## config.mk

```make
export PLATFORM = ihp-sg13g2
export DESIGN_NAME = fetch_stage
export DESIGN_NICKNAME = d
export VERILOG_FILES = /design/src/rtl/fetch_stage.sv
export SDC_FILE = /design/constraint.sdc
export NUM_CORES = 1
export LEC_CHECK = 0
export ABC_AREA = 1
export BUFFER_PORTS_ARGS = -buffer_cell sg13g2_buf_4
export CORE_ASPECT_RATIO = 0.9
export CORE_MARGIN = 17
export CORE_UTILIZATION = 55
export CTS_CLUSTER_DIAMETER = 50
export CTS_CLUSTER_SIZE = 4
export DETAILED_ROUTE_END_ITERATION = 10
export MAX_ROUTING_LAYER = Metal4
export PLACE_DENSITY = 0.86
export SETUP_SLACK_MARGIN = 0.15
export SYNTH_ARGS = -nofsm -noshare
export SYNTH_HDL_FRONTEND = slang
export SYNTH_SLANG_ARGS = --single-unit
export TNS_END_PERCENT = 10
```

## constraint.sdc

```tcl
create_clock -name clk -period 3.7 [get_ports clk]
set_clock_uncertainty 0.2 [all_clocks]
set_input_delay 0.74 -clock clk [delete_from_list [all_inputs] [get_ports clk]]
set_output_delay 0.74 -clock clk [all_outputs]
set_load 0.005 [all_outputs]
```

## src/rtl/fetch_stage.sv

```systemverilog
// Instruction-fetch stage: owns the PC, keeps one instruction-memory access in
// flight at a time, and fills the IF/ID register that feeds register_file.
// It handles ID back-pressure with a one-word skid register, EX redirects by
// flushing and refetching, and any memory latency of one cycle or more.
module fetch_stage #(
  parameter logic [31:0] PC_RESET = 32'h0000_0000,
  parameter logic [31:0] NOP      = 32'h0000_0000
) (
  input  logic        clk,
  input  logic        rst_n,
  output logic [31:0] imem_addr,
  output logic        imem_req,
  input  logic [31:0] imem_rdata,
  input  logic        imem_rvalid,
  input  logic        stall_id,
  input  logic        redirect,
  input  logic [31:0] redirect_pc,
  output logic [31:0] instruction,
  output logic [31:0] pc_plus4,
  output logic        if_valid
);

  typedef enum logic [2:0] {
    S_IDLE = 3'd0,
    S_REQ  = 3'd1,
    S_WAIT = 3'd2,
    S_HOLD = 3'd3,
    S_DROP = 3'd4
  } state_t;

  state_t      r_state, w_state_nxt;
  logic [31:0] r_pc, w_pc_nxt;
  logic [31:0] r_skid, w_skid_nxt;
  logic [31:0] r_instr, r_pc4;
  logic        r_vld;

  logic        w_free;     // IF/ID can take a word at this edge
  logic        w_load;     // IF/ID takes w_load_data at this edge
  logic [31:0] w_load_data;
  logic [31:0] w_pc4;
  logic [31:0] w_rpc;

  assign w_free    = !r_vld || !stall_id;
  assign w_pc4     = r_pc + 32'd4;          // wraps modulo 2^32
  assign w_rpc     = redirect_pc & ~32'h3;

  assign imem_req    = (r_state == S_REQ);
  assign imem_addr   = r_pc;
  assign instruction = r_instr;
  assign pc_plus4    = r_pc4;
  assign if_valid    = r_vld;

  // State, PC and skid register
  always_ff @(posedge clk or negedge rst_n) begin
    if (!rst_n) begin
      r_state <= S_IDLE;
      r_pc    <= PC_RESET;
      r_skid  <= '0;
    end else begin
      r_state <= w_state_nxt;
      r_pc    <= w_pc_nxt;
      r_skid  <= w_skid_nxt;
    end
  end

  // Next-state, PC and IF/ID load decision; redirect overrides everything
  always_comb begin
    w_state_nxt = r_state;
    w_pc_nxt    = r_pc;
    w_skid_nxt  = r_skid;
    w_load      = 1'b0;
    w_load_data = r_skid;
    if (redirect) begin
      w_pc_nxt   = w_rpc;
      w_skid_nxt = '0;
      case (r_state)
        S_REQ:   w_state_nxt = S_DROP;
        S_WAIT:  w_state_nxt = imem_rvalid ? S_REQ : S_DROP;
        // A response landing in the same cycle retires the in-flight access,
        // so waiting for another one would never end.
        S_DROP:  w_state_nxt = imem_rvalid ? S_REQ : S_DROP;
        default: w_state_nxt = S_REQ;
      endcase
    end else begin
      case (r_state)
        S_IDLE: w_state_nxt = S_REQ;
        S_REQ:  w_state_nxt = S_WAIT;
        S_WAIT: begin
          if (imem_rvalid) begin
            if (w_free) begin
              w_load      = 1'b1;
              w_load_data = imem_rdata;
              w_pc_nxt    = w_pc4;
              w_state_nxt = S_REQ;
            end else begin
              w_skid_nxt  = imem_rdata;
              w_state_nxt = S_HOLD;
            end
          end
        end
        S_HOLD: begin
          if (!stall_id) begin
            w_load      = 1'b1;
            w_load_data = r_skid;
            w_skid_nxt  = '0;
            w_pc_nxt    = w_pc4;
            w_state_nxt = S_REQ;
          end
        end
        S_DROP: begin
          if (imem_rvalid) w_state_nxt = S_REQ;
        end
        default: w_state_nxt = S_IDLE;
      endcase
    end
  end

  // IF/ID register: flush on redirect, load new word, bubble when consumed, else hold
  always_ff @(posedge clk or negedge rst_n) begin
    if (!rst_n) begin
      r_instr <= NOP;
      r_pc4   <= '0;
      r_vld   <= 1'b0;
    end else if (redirect) begin
      r_instr <= NOP;
      r_vld   <= 1'b0;
    end else if (w_load) begin
      r_instr <= w_load_data;
      r_pc4   <= w_pc4;
      r_vld   <= 1'b1;
    end else if (!stall_id) begin
      r_instr <= NOP;
      r_vld   <= 1'b0;
    end
  end

endmodule
```

After elaboration in Yosys (flattened, before gate mapping)
Cells that the tools add are included.
Widths: inputs -> output; s select.

cells by class
  multiplexer cells = 31
  reduce and logical (&&, ||, !) cells = 10
  $add $sub $neg = 1
  bitwise gates (word level) = 1
  eq/ne operators = 10

operators by type and width
  operator               number
  $mux 32                13
  $pmux 32 s2            2
  $add 32x3->32 const B  1
  $mux 3                 5
  $ne 3x3->1 const B     5
  $pmux 3 s5             1
  $reduce_and 4->1       2
  $mux 1                 7
  $eq 3x2->1 const B     2
  $pmux 3 s2             1
  $eq 3x1->1 const B     1
  $eq 3x3->1 const B     1
  $logic_not 3->1        1
  $ne 3x1->1 const B     1
  $reduce_and 3->1       1
  $reduce_bool 3->1      1
  $logic_not 1->1        2
  $mux 2                 1
  $pmux 1 s2             1
  $reduce_and 2->1       1
  $reduce_or 2->1        1
  $logic_or 1x1->1       1
  $not 1->1              1

storage, ports and cells
  output and inout port bits = 98
  bits of input ports = 69
  flip-flop bits (word level) = 132
  logic and storage cells = 59

Depth between registers and ports, before layout
  word-level depth = 8
  depth in mapped cells = 17
  gate-level depth less buffers = 16

Worst setup path before layout
No wires, ideal clock.

  path type = register to register
  from = register r_pc[2], in the netlist imem_addr[2]
  to = register r_pc[30], in the netlist imem_addr[30]
  required time = 3382 ps
  setup time = 118 ps
  period minus slack after synthesis = 2514 ps
  stages on the path, launching flop included = 17
  arrival = 2196 ps
  slack = 1186 ps
  buffers on the path = 1
  path through = dfrbpq_1 -> buf_8 -> nand3_1 -> nor3_2 -> nand4_1 -> nor3_2 -> nand4_1 -> nor3_2 -> nand4_1 -> nor3_2 -> nand4_1 -> nor3_2 -> nand3_1 -> nand2_1 -> nand2_2 -> nand2_2 -> nand2_2

on the way
  cells in the longest elaborated chain, start to end = 5
  elaborated cells between the ends (all ways) = 6
  classes of those cells = 1 x add/sub; 5 x mux

RTL lines
  what                    line  text
  from (decl)             32    logic [31:0] r_pc, w_pc_nxt;
  from (signal assigned)  61    r_pc <= w_pc_nxt;
  $add 32x3->32 (*)       44    assign w_pc4 = r_pc + 32'd4;
  $mux 32                 90    if (w_free) begin
  $mux 32                 89    if (imem_rvalid) begin
  $pmux 32 s2 (*)         85    case (r_state)
  $mux 32 (*)             73    if (redirect) begin

Mark *: on every way between the ends. The rest lies on a longest branch, timed or not. The select of a mux whose other input is x is not followed.
A chain may end at the register's enable or synchronous reset.

Worst setup path in the final report
  from = register r_pc[2], in the netlist imem_addr[2]
  to = register r_pc[31], in the netlist imem_addr[31]

Same word-level chain as after synthesis.

==> results_dict.tcl <==
set metrics [dict create \
    outcome "complete, but fails checks" \
    violations "max-fanout violations" \
    final_common_cell "buf_4" \
    power.leakage_uw 0.4369 \
    antenna_left 0 \
    dp_cells 877 \
    cts_max_path_buffers 3 \
    syn_avg_cell_area_um2 16.40 \
    setup_viol_count_final 0 \
    yosysSeqAreaShare_pct 55.64 \
    via_per_inst 6.240 \
    powerDensity_mw_per_mm2 396.3 \
    start_kind "flop" \
    cts_resized 0 \
    yosysUniqueCellTypes 24 \
    cp.arrival_ns 3.17 \
    worst-setup-path-type "flop to flop" \
    drt_pass1_iterations 5 \
    tightest_slew_ns 0.3402 \
    fin_tns_setup_ns 0 \
    cts_buffers 49 \
    rsz0062_at_grt "no" \
    grt_first_pass_wirelength_mm 40.86 \
    hold_viol_final 0 \
    htree_levels 5 \
    drive_above_1_share_pct 23.90 \
    ir_drop_mv 6.849 \
    remaining_drc_errors 0 \
    port_buffers 160 \
    fmax_mhz 320.3 \
    relSlewSlack_pct 86.43 \
    maxSlewViolCount 0 \
    period_minus_slack_ns 3.122 \
    routed_wl_mm 25.65 \
    postPlaceCellArea_mm2 0.01374 \
    dieArea_mm2 0.03139 \
    die_w_um 184.9 \
    critPathRequiredTime_ns 3.74 \
    drv_fanout 1 \
    hold_class "flop to flop" \
    wl_per_cell_um 27.61 \
    ys_seq_elements 128 \
    core_area_mm2 0.01988 \
    drtIter0Drc 380 \
    clkTransAtPathRegs_ns 0.02 \
    cts_tree "done" \
    nWellTaps 0 \
    row_count 35 \
    vias 5797 \
    cts.sinks 128 \
    num_io_pins 167 \
    worstSetupEndpointType "flop" \
    final_nets 1000 \
    grt_pass1_vias 5909 \
    clkLatencyLatePin_ns 0.36 \
    crit_fanout 7 \
    mappedNetlistArea_mm2 0.01127 \
    period_share_pct 84.39 \
    root_buffer "buf_8" \
    postCtsSetupBuffers 0 \
    place_hpwl_mm 19.35 \
    area_growth_pct 35.47 \
    place_congestion 0.6388 \
    antenna-diode-count 0 \
    start_util_pct 56.70 \
    holdBufCountCts 0 \
    finalNonFillerCells 929 \
    cap_violations 0 \
    antenna_found_initial 0 \
    gr-usage-all-layers_pct 15.45 \
    grt_remaining_overflow 0 \
    syn_inst 687 \
    layout_common_cells "160 x buf_4, 143 x o21ai_1, 128 x dfrbpq_1, 79 x inv_1, 79 x buf_1" \
    grt_max_degree 17 \
    die-height_um 169.8 \
    finalInstanceArea_mm2 0.01527 \
    ys_warn_count 1 \
]
-- cells by family after synthesis --
family,Yosys count,share of synthesized area (%)
AOI/OAI and AO/OA,192,15.65
xor gates and xnor gates,18,2.319
buffers and inverters,130,7.744
DFF,128,55.64
muxes,22,3.558
other,1,0.06440
and+or+nand+nor,196,15.02
-- final timing paths --
| kind | from | endpoint | slack [ns] | cells after the start |
|---|---|---|---|---|
| max in group asynchronous | rst_n | instruction[13] | 2.04 | 5 |
| min reg2reg | pc_plus4[8] | pc_plus4[8] | 0.09 | 2 |
| min | pc_plus4[8] | pc_plus4[8] | 0.09 | 2 |
| max reg2reg | imem_addr[2] | imem_addr[31] | 0.58 | 16 |
| max | imem_addr[2] | imem_addr[31] | 0.58 | 16 |
| min in group asynchronous | rst_n | imem_addr[5] | 0.40 | 1 |
-- layer usage --
metal   vias up  GRT usage, %  wire, um
Metal3      191         15.85     10320
Metal1     2887             -         -
Metal4        0       0.05719       945
Metal2     2719         30.34     14390
Metal5        -             -         0
-- cells in the mapped netlist --
library cell  count  area, um^2
nor2_1           24       174.2
mux2_1           21       381.0
a21o_1            3       38.10
nand2_2           5       54.43
o21ai_1         143        1297
nand4_1          10       108.9
dfrbpq_1        128        6271
nor3_2            5       81.65
a21oi_1          40       362.9
buf_1            46       333.8
buf_4             1       14.52
nor2b_1           5       45.36
xor2_1            1       14.52
nand2_1          58       420.9
buf_8             4       94.35
nor3_1            9       81.65
and2_1            1       9.072
tielo             1       7.258
inv_1            79       430.0
mux2_2            1       19.96
nand3_1          72       653.2
xnor2_1          17       246.8
nand2b_1          7       63.50
a22oi_1           6       65.09
-- worst max-delay path: stages, from the launching register on --
cell      delay, ns
dfrbpq_1       0.26
nand3_1        0.17
nor3_2         0.20
nand4_1        0.15
buf_2          0.11
nor3_2         0.13
nand4_1        0.24
nor3_2         0.21
nand4_1        0.22
nor3_2         0.17
nand4_1        0.25
nor3_2         0.22
nand3_1        0.19
nand2_2        0.07
nand3_1        0.10
nand2_1        0.07
nand2_2        0.04
-- sequential cells by signal, indices dropped and copies added, names as in the netlist --
signal       count
instruction     32
r_skid          32
imem_addr       30
pc_plus4        30
r_state          3
if_valid         1
-- through the flow --
| stage | hold WS, ns | power [uW] | utilization, % | worst slack, ns |
|---|---|---|---|---|
| after floorplan | 0.07541 | 3509 | - | 1.186 |
| after global placement | 0.08595 | 4176 | 69.12 | 0.7940 |
| after detailed placement | 0.08629 | 4239 | 69.12 | 0.6887 |
| after CTS | 0.09509 | 6059 | 76.69 | 0.5450 |
| after global routing | 0.1120 | 6330 | 76.81 | 0.2327 |
| final | 0.09001 | 6050 | 76.81 | 0.5777 |
-- power breakdown --
part,switching [uW],internal [uW]
Clock,505,1280
Sequential,241,2580
Combinational,744,706
-- area by class of cell --
type | instances | area, um^2
inverter | 79 | 430.0
sequential | 128 | 6271
timing repair buffer | 241 | 2914
tie | 4 | 29.03
clock buffer | 49 | 1504
multi-input combinational | 428 | 4119
fill | 770 | 4610
Note: power is estimated with default switching activity, not from simulation.
